### src/rtl/pipe_pkg.sv
// rtl/pipe_pkg.sv - shared pipeline-stage types, EX->MEM bundle layout and pack helpers
package pipe_pkg;

  typedef enum logic [1:0] {
    ST_EMPTY = 2'd0,
    ST_ONE   = 2'd1,
    ST_FULL  = 2'd2
  } state_t;

  localparam int EXMEM_W   = 12;
  localparam int RD_LSB    = 0;
  localparam int RD_W      = 5;
  localparam int SE_BIT    = 5;
  localparam int L_BIT     = 6;
  localparam int RF_LE_BIT = 7;
  localparam int SIZE_LSB  = 8;
  localparam int SIZE_W    = 2;
  localparam int E_BIT     = 10;
  localparam int RW_BIT    = 11;

  // Field order here fixes the bit positions: rw is the MSB, rd the LSBs.
  typedef struct packed {
    logic                rw;
    logic                e;
    logic [SIZE_W-1:0]   size;
    logic                rf_le;
    logic                l;
    logic                se;
    logic [RD_W-1:0]     rd;
  } exmem_t;

  function automatic logic [EXMEM_W-1:0] exmem_pack(input exmem_t f);
    return f;
  endfunction

  function automatic exmem_t exmem_unpack(input logic [EXMEM_W-1:0] v);
    return v;
  endfunction

endpackage

### src/rtl/pipe_sat_counter.sv
// rtl/pipe_sat_counter.sv - saturating event counter, cleared only by reset
module pipe_sat_counter #(
  parameter int CNT_W = 16
) (
  input  logic             clk,
  input  logic             reset,
  input  logic             inc,
  output logic [CNT_W-1:0] count
);

  logic [CNT_W-1:0] r_count;
  logic             w_at_max;

  assign w_at_max = (r_count == {CNT_W{1'b1}});

  always_ff @(posedge clk) begin
    if (reset) begin
      r_count <= '0;
    end else if (inc && !w_at_max) begin
      r_count <= r_count + CNT_W'(1);
    end
  end

  assign count = r_count;

endmodule

### src/rtl/pipe_stage_elastic.sv
// rtl/pipe_stage_elastic.sv - elastic stage register with 2-entry skid, flush and stall counter
// in_ready and out_valid come straight from flops so no combinational path crosses the stage.
module pipe_stage_elastic
  import pipe_pkg::*;
#(
  parameter int                DATA_W    = EXMEM_W,
  parameter logic [DATA_W-1:0] RESET_VAL = '0,
  parameter int                CNT_W     = 16
) (
  input  logic              clk,
  input  logic              reset,
  input  logic              flush,
  input  logic              in_valid,
  output logic              in_ready,
  input  logic [DATA_W-1:0] in_data,
  output logic              out_valid,
  input  logic              out_ready,
  output logic [DATA_W-1:0] out_data,
  output logic [CNT_W-1:0]  stall_cnt
);

  state_t            r_state;
  logic [DATA_W-1:0] r_main;
  logic [DATA_W-1:0] r_skid;
  logic              r_out_valid;
  logic              r_in_ready;
  logic              w_stall;

  always_ff @(posedge clk) begin
    if (reset || flush) begin
      r_state     <= ST_EMPTY;
      r_main      <= RESET_VAL;
      r_skid      <= RESET_VAL;
      r_out_valid <= 1'b0;
      r_in_ready  <= 1'b1;
    end else begin
      case (r_state)
        ST_EMPTY: begin
          if (in_valid) begin
            r_state     <= ST_ONE;
            r_main      <= in_data;
            r_out_valid <= 1'b1;
          end
        end
        ST_ONE: begin
          if (in_valid && out_ready) begin
            r_main <= in_data;
          end else if (in_valid) begin
            // Downstream stalled: park the new bundle behind main.
            r_state    <= ST_FULL;
            r_skid     <= in_data;
            r_in_ready <= 1'b0;
          end else if (out_ready) begin
            r_state     <= ST_EMPTY;
            r_main      <= RESET_VAL;
            r_out_valid <= 1'b0;
          end
        end
        ST_FULL: begin
          if (out_ready) begin
            r_state    <= ST_ONE;
            r_main     <= r_skid;
            r_skid     <= RESET_VAL;
            r_in_ready <= 1'b1;
          end
        end
        default: begin
          r_state     <= ST_EMPTY;
          r_main      <= RESET_VAL;
          r_skid      <= RESET_VAL;
          r_out_valid <= 1'b0;
          r_in_ready  <= 1'b1;
        end
      endcase
    end
  end

  assign w_stall = r_out_valid && !out_ready;

  pipe_sat_counter #(
    .CNT_W (CNT_W)
  ) u_stall_cnt (
    .clk   (clk),
    .reset (reset),
    .inc   (w_stall),
    .count (stall_cnt)
  );

  assign in_ready  = r_in_ready;
  assign out_valid = r_out_valid;
  assign out_data  = r_main;

endmodule

### config.mk
export PLATFORM = ihp-sg13g2
export DESIGN_NAME = pipe_stage_elastic
export DESIGN_NICKNAME = d
export VERILOG_FILES = /design/src/rtl/pipe_pkg.sv /design/src/rtl/pipe_sat_counter.sv /design/src/rtl/pipe_stage_elastic.sv
export SDC_FILE = /design/constraint.sdc
export NUM_CORES = 1
export LEC_CHECK = 0
export BUFFER_PORTS_ARGS = -buffer_cell sg13g2_buf_2
export CAP_MARGIN = 40
export CORE_MARGIN = 35
export CORE_UTILIZATION = 55
export CTS_BUF_LIST = sg13g2_buf_2 sg13g2_buf_4 sg13g2_buf_8
export CTS_CLUSTER_SIZE = 4
export DETAILED_ROUTE_END_ITERATION = 10
export GPL_TIMING_DRIVEN = 0
export PLACE_DENSITY_LB_ADDON = 0.1
export SLEW_MARGIN = 20
export SYNTH_ARGS = -nofsm -noshare
export SYNTH_HDL_FRONTEND = slang
export SYNTH_SLANG_ARGS = --single-unit
### constraint.sdc
create_clock -name clk -period 2.48 [get_ports clk]
set_clock_uncertainty 0.05 [all_clocks]
set_input_delay 0.372 -clock clk [delete_from_list [all_inputs] [get_ports clk]]
set_output_delay 0.372 -clock clk [all_outputs]
set_load 0.1 [all_outputs]
**After elaboration in Yosys (flattened, before gate mapping)**

Cells that the tools add are included.

- Bits in registers: 44
- Logic and storage cells: 55

- Reduce and logical (&&, ||, !) cells: 11
- Add/sub/neg operators: 1
- Bitwise operators: 2
- Mux-type cells: 23
- Equality and inequality tests: 12

Operators with widths:

| operator | count |
|---|---|
| 2-to-1 mux 12 bit | 6 |
| case mux 12 bit (3 select lines) | 2 |
| adder 16 x 1 -> 16 bit (second input constant) | 1 |
| equality test 16 bit (second input constant) | 1 |
| != test 2 bit (second input constant) | 6 |
| AND reduction 4 bit | 3 |
| 2-to-1 mux 2 bit | 5 |
| != test 3 bit (second input constant) | 3 |
| 2-to-1 mux 1 bit | 7 |
| case mux 1 bit (3 select lines) | 2 |
| case mux 2 bit (3 select lines) | 1 |
| AND reduction 5 bit | 1 |
| logical AND 1 bit | 3 |
| equality test 2 x 1 -> 1 bit (second input constant) | 1 |
| equality test 2 bit (second input constant) | 1 |
| zero test 1 bit | 2 |
| zero test 2 bit | 1 |
| NOT 1 bit | 2 |
| logical OR 1 bit | 1 |

**Depth between registers and ports, before layout**

Gate-level depths: netlist of the first run.

- Depth after elaboration: 4
- Gate-level depth with buffers: 7

**By module**

A second synthesis of the first run with hierarchy kept.

- Cells, all modules: 275
- Area, all modules: 4288.8 µm²

By module, submodules not included:

| module | seq. area each (µm²) | area each (µm²) | instances | cells each |
|---|---|---|---|---|
| pipe_stage_elastic | 1371.7 | 2788.2 | 1 | 181 |
| pipe_sat_counter | 783.8 | 1500.5 | 1 | 94 |

**Worst setup path before layout of the first run**

Ideal clock, no wire load.

- Path kind: flip-flop to flip-flop
- Start point: reg r_out_valid (netlist: out_valid)
- End point: reg u_stall_cnt.r_count[11] (netlist: u_stall_cnt.count[11])
- Stages on the path, launching flop included: 5
- Clock period less this slack: 1553 ps
- Data arrival time: 1381 ps
- Slack: 927 ps
- Data required time: 2308 ps
- Setup time: 122 ps
- Path buffers: 0
- Cell sequence: dfrbpq_1 nor2b_2 nand4_1 nor4_1 mux2_1

- Cells in the longest elaborated chain, start to end: 2

Ends and longest elaborated chain:

| what | RTL line | text |
|---|---|---|
| from (decl) | pipe_stage_elastic.sv:25 | `logic r_out_valid;` |
| from (signal assigned) | pipe_stage_elastic.sv:34 | `r_out_valid <= 1'b0;` |
| from (signal assigned) | pipe_stage_elastic.sv:42 | `r_out_valid <= 1'b1;` |
| from (signal assigned) | pipe_stage_elastic.sv:56 | `r_out_valid <= 1'b0;` |
| logical AND 1 bit | pipe_stage_elastic.sv:78 | `assign w_stall = r_out_valid && !out_ready;` |
| logical AND 1 bit | pipe_sat_counter.sv:19 | `end else if (inc && !w_at_max) begin` |
| to (signal assigned) | pipe_sat_counter.sv:20 | `r_count <= r_count + CNT_W'(1);` |
| to (decl) | pipe_sat_counter.sv:11 | `logic [CNT_W-1:0] r_count;` |

Every way passes these cells.
A chain may end at the register's enable or synchronous reset.

**Worst setup path after layout of the first run**

- Start point: in out_ready
- End point: reg u_stall_cnt.r_count[11] (netlist: u_stall_cnt.count[11])

- Cells in the longest elaborated chain, start to end: 3

Ends and longest elaborated chain:

| what | RTL line | text |
|---|---|---|
| from (decl) | pipe_stage_elastic.sv:17 | `input logic out_ready,` |
| zero test 1 bit | pipe_stage_elastic.sv:78 |  |
| logical AND 1 bit | pipe_stage_elastic.sv:78 |  |
| logical AND 1 bit | pipe_sat_counter.sv:19 |  |

Every way passes these cells.

==> flow_metrics.py, run 1 <==
metrics = {
    "worst_setup_path": {
        "r2r_cells": 4,
        "timing.rr.end": "u_stall_cnt.count[11]",
        "critPathArrivalTime_ns": 1.60,
        "reg2reg_slack_ns": 1.01,
        "worstSetupPathType": "in2reg",
        "critPathLaunchType": "input port",
        "crit_path_max_fanout": 8,
        "crit_path_end_kind": "flop",
        "cp_data_required_time_ns": 2.55,
        "r2r-start": "out_valid",
    },
    "finish": {
        "drive_gt1_share_pct": 17.30,
        "fin_cells": 341,
        "post-route-util_pct": 72.77,
        "final_common_cell": "buf_2",
        "diodes": 0,
        "nets": 356,
        "area_growth_syn_to_layout_pct": 25.13,
        "layout_common_cells": "buf_2, dfrbpq_1, tiehi",
    },
    "yosys": {
        "synth_comb_area_leader": "compound AO/OA/AOI/OAI gates",
        "synth_xor_area_share_pct": 0,
        "avgSynthCellArea_um2": 16.99,
        "synth.distinct_cells": 26,
        "synth_area_um2": 3856,
        "synth-seq-area-share_pct": 55.92,
        "synth_cells": 227,
        "synth.area.top_cells": "dfrbpq_1, a22oi_1, a21oi_1, o21ai_1, nor2_1",
        "synth_top_area_share_pct": 55.92,
        "synth-warning-count": 1,
        "synth-compound-area-share_pct": 18.80,
        "synthMuxAreaShare_pct": 2.824,
        "ys_ff_latch": 44,
        "post-synth-top-area-cell": "dfrbpq_1",
        "synthSimpleGateAreaFrac_pct": 17.93,
    },
    "clock_tree": {
        "ctsHoldBuffers": 0,
        "cts_made_buffers": 9,
        "cts_tree": "built",
        "htreeDepth": 3,
        "postCtsSetupBuffers": 0,
        "clock_path_buffers": 2,
        "cts.sink_count": 44,
        "clock_latency_ns": 0.23,
        "cts-root-buf": "buf_4",
        "cts_resized": 0,
        "path_clk_slew_ns": 0.05,
    },
    "timing": {
        "fmax_ghz": 0.6536,
        "slew_viol_final": 0,
        "min_period_ns": 1.530,
        "rsz0062_at_grt": "no",
        "setup_tns_ns": 0,
        "slew_headroom_pct": 85.78,
        "drv_fanout": 0,
        "fin_crit_sh_pct": 61.69,
        "fin_hold_ws_ns": 0.2606,
        "worst_slew_pin_slew_ns": 0.3566,
        "setup_violations": 0,
        "finalHoldViolCount": 0,
    },
    "status": {
        "status": "complete, no violations",
    },
    "drt": {
        "wl_metal3_um": 3988,
        "metal2Wirelength_um": 4156,
        "routedWlPerCell_um": 24.66,
        "drc": 0,
        "ant_nets": 0,
        "viasPerCell": 5.666,
        "drt_wl_total_um": 8408,
        "via_count": 1932,
        "drt_pass1_iterations": 4,
        "drt_iter0_drc": 123,
        "wl_metal4_um": 263,
    },
    "place": {
        "post-place-cells": 328,
        "port_buffers": 46,
        "gp_congestion": 0.5078,
        "dpl.hpwl_um": 6840,
    },
    "floorplan": {
        "rows": 21,
        "die_y_um": 153.7,
        "taps": 0,
        "num_io_pins": 47,
        "start_util_pct": 58.16,
        "die_area_um2": 23630,
        "core_um2": 6630,
        "dieWidth_um": 153.7,
    },
    "hold_path": {
        "hp-class": "reg2reg",
        "min_to": "u_stall_cnt.count[9]",
        "worstHoldStart": "u_stall_cnt.count[9]",
        "whs_path_depth": 2,
    },
    "global_routing": {
        "grt.overflow.total": 0,
        "grt_pass1_vias": 1966,
        "grt_pass1_wl_um": 12770,
        "grt_start_max_net_pins": 9,
        "antenna_found_initial": 0,
        "grt_util_all_layers_pct": 4.799,
    },
    "power_and_ir_drop": {
        "power_frac_comb_pct": 8.4,
        "powerDensity_nw_per_um2": 288.5,
        "max-vdd-ir-drop_mv": 1.668,
        "pwr-share-clk_pct": 21.4,
        "p_int_mw": 1.139,
        "switching_share_pct": 18.16,
        "seqPwrFrac_pct": 70.2,
        "p_leak_nw": 136.8,
        "p_sw_uw": 252.7,
    },
    "flow_run": {
        "maxCapViolCount": 0,
    },
}
==> metrics by stage <==
stage / setup slack, ns / instance area (um2) / power, mW
6_report: 0.9501 / 4824 / 1.392
2_1_floorplan: 0.9270 / 4168 / 1.067
4_1_cts: 0.9790 / 4824 / 1.394
3_3_place_gp: 0.9072 / 4585 / 1.099
5_1_grt: 0.9125 / 4824 / 1.431
3_5_place_dp: 0.7502 / 4672 / 1.105
==> synthesized netlist by cell type <==
library cell	instances
buf_1	13
nand2b_1	3
nand4_1	4
nor2b_1	10
nor3_1	10
or4_1	1
and2_1	2
a21oi_1	27
a22oi_1	24
nor2_1	26
nor2b_2	1
nand3_1	3
tiehi	1
or3_1	1
and4_1	1
a221oi_1	2
buf_2	2
or2_1	3
nor4_2	1
dfrbpq_1	44
mux2_1	6
nand2_1	6
nor4_1	3
inv_1	10
and3_1	2
o21ai_1	21
==> worst max-delay path: stages <==
cell and delay (ns):
buf_2 0.07, buf_1 0.14, nor2b_2 0.15, nand4_1 0.36
nor4_1 0.30, mux2_1 0.21
==> layer usage <==
layer | GRT usage (%) | part of all wire [%] | up-vias
Metal5 | 0 | 0 | -
Metal4 | 0 | 3.1 | 0
Metal3 | 8.198 | 47 | 41
Metal2 | 11.29 | 49 | 860
Metal1 | - | - | 1031
==> how the worst max path moves through the flow <==
stage | from | endpoint | slack [ns]
after CTS | out_ready | u_stall_cnt.count[11] | 0.98
after global routing | out_ready | u_stall_cnt.count[11] | 0.91
final | out_ready | u_stall_cnt.count[11] | 0.95
after floorplan | out_valid | u_stall_cnt.count[11] | 0.93
after global placement | out_ready | u_stall_cnt.count[12] | 0.91
after detailed placement | out_ready | u_stall_cnt.count[11] | 0.75
==> power groups by stage <==
stage	clock, mW	sequential (mW)	combinational [mW]
final	0.298	0.977	0.117
after global routing	0.327	0.977	0.127
after CTS	0.301	0.977	0.116
after detailed placement	0	0.989	0.116
after global placement	0	0.989	0.110
after floorplan	0	1.03	0.0407
==> flip-flops by register name (all words and copies together), names as in the netlist <==
| signal | cells |
|---|---|
| in_ready | 1 |
| out_valid | 1 |
| r_state | 2 |
| out_data | 12 |
| u_stall_cnt.count | 16 |
| r_skid | 12 |
==> cell families after synthesis <==
logic type             after synthesis
AO/OA/AOI/OAI                       74
buffers and inverters               25
flip-flops                          44
multiplexers                         6
other                                1
AND/OR/NAND/NOR                     77
==> cell type report <==
cell class | count | area (um2)
Clock buffer | 9 | 130.6
Fill cell | 308 | 1805
Clock inverter | 4 | 21.77
Sequential cell | 44 | 2156
Tie cell | 44 | 319.3
Buffer | 15 | 112.5
Multi-Input combinational cell | 157 | 1526
Inverter | 10 | 54.43
Timing Repair Buffer | 58 | 504.4
Power figures use the tool's default switching activity.
==> inputs of run 2 (changes only) <==
- ABC_AREA: default -> 1
- clock period: 2.48 -> 1.55 ns (I/O delays scaled with it)
==> flow_metrics.py, run 2 <==
metrics = {
    "power_and_ir_drop": {
        "seqPwrFrac_pct": 67.5,
        "p_sw_uw": 451.0,
        "p_leak_nw": 121.5,
        "max-vdd-ir-drop_mv": 3.073,
        "powerDensity_nw_per_um2": 437.8,
        "pwr-share-clk_pct": 21.7,
        "p_int_mw": 1.888,
        "switching_share_pct": 19.28,
        "p_total_mw": 2.339,
        "power_frac_comb_pct": 10.9,
    },
    "finish": {
        "drive_gt1_share_pct": 26.87,
        "area_growth_syn_to_layout_pct": 32.08,
        "final_area_um2": 5342,
        "nFillCells": 295,
        "final_common_cell": "buf_2",
        "nets": 399,
        "layout_common_cells": "buf_2, nor2_1, tiehi",
        "largest_register_ffs": 16,
        "diodes": 0,
    },
    "status": {
        "status": "complete, but fails checks",
        "violations": "negative setup slack",
    },
    "timing": {
        "worst_slew_pin_slew_ns": 0.2263,
        "fin_hold_ws_ns": 0.1139,
        "finalHoldViolCount": 0,
        "slew_viol_final": 0,
        "drv_fanout": 0,
        "min_period_ns": 1.566,
        "fmax_ghz": 0.6386,
        "setup_violations": 8,
        "fin_crit_sh_pct": 101.0,
        "fin_ws_ns": -0.01581,
        "rsz0062_at_grt": "yes",
        "slew_headroom_pct": 90.98,
    },
    "drt": {
        "drt_pass1_iterations": 4,
        "viasPerCell": 5.305,
        "drc": 0,
        "routedWlPerCell_um": 22.90,
        "drt_wl_total_um": 8863,
        "via_count": 2053,
        "drt_iter0_drc": 197,
        "ant_nets": 0,
    },
    "floorplan": {
        "core_um2": 6782,
        "taps": 0,
        "die_area_um2": 24260,
        "start_util_pct": 59.63,
        "rows": 21,
        "num_io_pins": 47,
        "die_y_um": 155.8,
        "dieWidth_um": 155.8,
    },
    "worst_setup_path": {
        "worstPathCellList": "nand2_2, nor3_2, nand4_1, nor3_2, nand4_1, nor3_2, nand3_1, buf_4, buf_8, buf_16, nand3_1, nand2_1, nor2_1",
        "cp_slowest_cell": "dfrbpq_2",
        "slowest_delay_ns": 0.20,
        "worstSetupPathType": "reg2reg",
        "critPathLaunchType": "flop",
        "crit_path_end_kind": "flop",
        "cp_data_required_time_ns": 1.61,
        "critPathBufInv": 3,
        "crit_path_max_fanout": 8,
        "critPathArrivalTime_ns": 1.62,
        "cp_top_family": "simple AND/OR/NAND/NOR gates",
        "r2r-start": "u_stall_cnt.count[0]",
        "startpoint": "u_stall_cnt.count[0]",
        "crit_top_cell": "nor3_2",
    },
    "global_routing": {
        "antenna_found_initial": 0,
        "grt.overflow.total": 0,
        "grt_pass1_wl_um": 13460,
        "grt_util_all_layers_pct": 5.009,
        "grt_start_max_net_pins": 9,
        "grt_pass1_vias": 2088,
    },
    "yosys": {
        "ys_ff_latch": 44,
        "synth_cells": 252,
        "synth_area_um2": 4044,
        "netlist_top_cells_count": "nor2_1, dfrbpq_1, nand2_1",
        "post-synth-top-area-cell": "dfrbpq_1",
        "synthFlopType": "dfrbpq_1",
        "synth-seq-area-share_pct": 53.30,
        "synth_top_area_share_pct": 53.30,
        "synth-warning-count": 1,
        "yosysMostFrequentCell": "nor2_1",
        "synth.distinct_cells": 23,
        "avgSynthCellArea_um2": 16.05,
        "synth.area.top_cells": "dfrbpq_1, nor2_1, a221oi_1, nand2_1, xnor2_1",
    },
    "hold_path": {
        "worstHoldStart": "out_ready",
        "hp-class": "in2reg",
    },
    "clock_tree": {
        "htreeDepth": 3,
        "clock_latency_ns": 0.23,
        "cts_tree": "built",
        "cts_made_buffers": 9,
        "cts.sink_count": 44,
        "cts-root-buf": "buf_4",
        "path_clk_slew_ns": 0.04,
        "clock_path_buffers": 2,
    },
    "flow_run": {
        "maxCapViolCount": 0,
    },
    "place": {
        "place_area_um2": 4870,
        "dpl.hpwl_um": 6868,
        "port_buffers": 46,
        "dp_slack_ns": -0.6012,
        "gp_congestion": 0.4973,
    },
}
## run 2: what timing repair did
| item | 4_1_cts | 5_1_grt |
|---|---|---|
| hold buffers | 0 | 0 |
| setup buffers | 18 | 4 |
| pin swaps | 13 | 11 |
| gates resized for setup | 20 | 9 |
| setup endpoints to repair | 16 | 33 |
| hold endpoints to repair | 0 | 0 |
## run 2: layout make-up
cell class | count | area [um2] | share of cell area [%]
clock inverters | 4 | 21.77 | 0.4076
tie cells | 44 | 319.3 | 5.978
repair buffers | 76 | 734.8 | 13.76
flip-flops and latches | 44 | 2165 | 40.52
clock buffers | 12 | 157.9 | 2.955
inverters | 22 | 139.7 | 2.615
plain buffers | 12 | 112.5 | 2.106
multi-input cells | 173 | 1691 | 31.66
## run 2: power groups by stage
stage / registers, mW / clock network [mW] / logic, mW
CTS: 1.58 / 0.521 / 0.250
global route: 1.58 / 0.565 / 0.273
finish: 1.58 / 0.507 / 0.254
detailed placement: 1.60 / 0 / 0.241
floorplan: 1.69 / 0 / 0.0807
global placement: 1.60 / 0 / 0.230
## run 2: layer usage
| layer | wire length [um] | part of all wire [%] | vias to the layer above | global-route usage [%] |
|---|---|---|---|---|
| Metal3 | 3438 | 39 | 78 | 7.137 |
| Metal1 | - | - | 1111 | - |
| Metal4 | 503 | 5.7 | 0 | 0.1646 |
| Metal5 | 0 | 0 | - | 0 |
| Metal2 | 4921 | 56 | 864 | 13.42 |
## run 2: final timing paths
path                            to  slack [ns]  cells after the start
max           u_stall_cnt.count[4]       -0.02                     13
min                     r_state[1]        0.11                      2
max reg2reg   u_stall_cnt.count[4]       -0.02                     13
min reg2reg  u_stall_cnt.count[13]        0.27                      2
## run 2: kinds of logic after synthesis
family | share of synthesized area [%]
AO/OA/AOI/OAI | 13.67
XOR/XNOR | 3.948
buffers and inverters | 6.057
flip-flops | 53.30
other | 0.1795
AND/OR/NAND/NOR | 22.84
## run 2: per-stage QoR
step           utilization [%]  TNS [ns]  std cells
2_1_floorplan                -    -5.147        295
3_3_place_gp             70.52    -4.824        341
3_5_place_dp             71.80    -7.945        353
4_1_cts                  78.20    -1.489        385
5_1_grt                  78.76    -1.883        387
6_report                 78.76  -0.04453        387
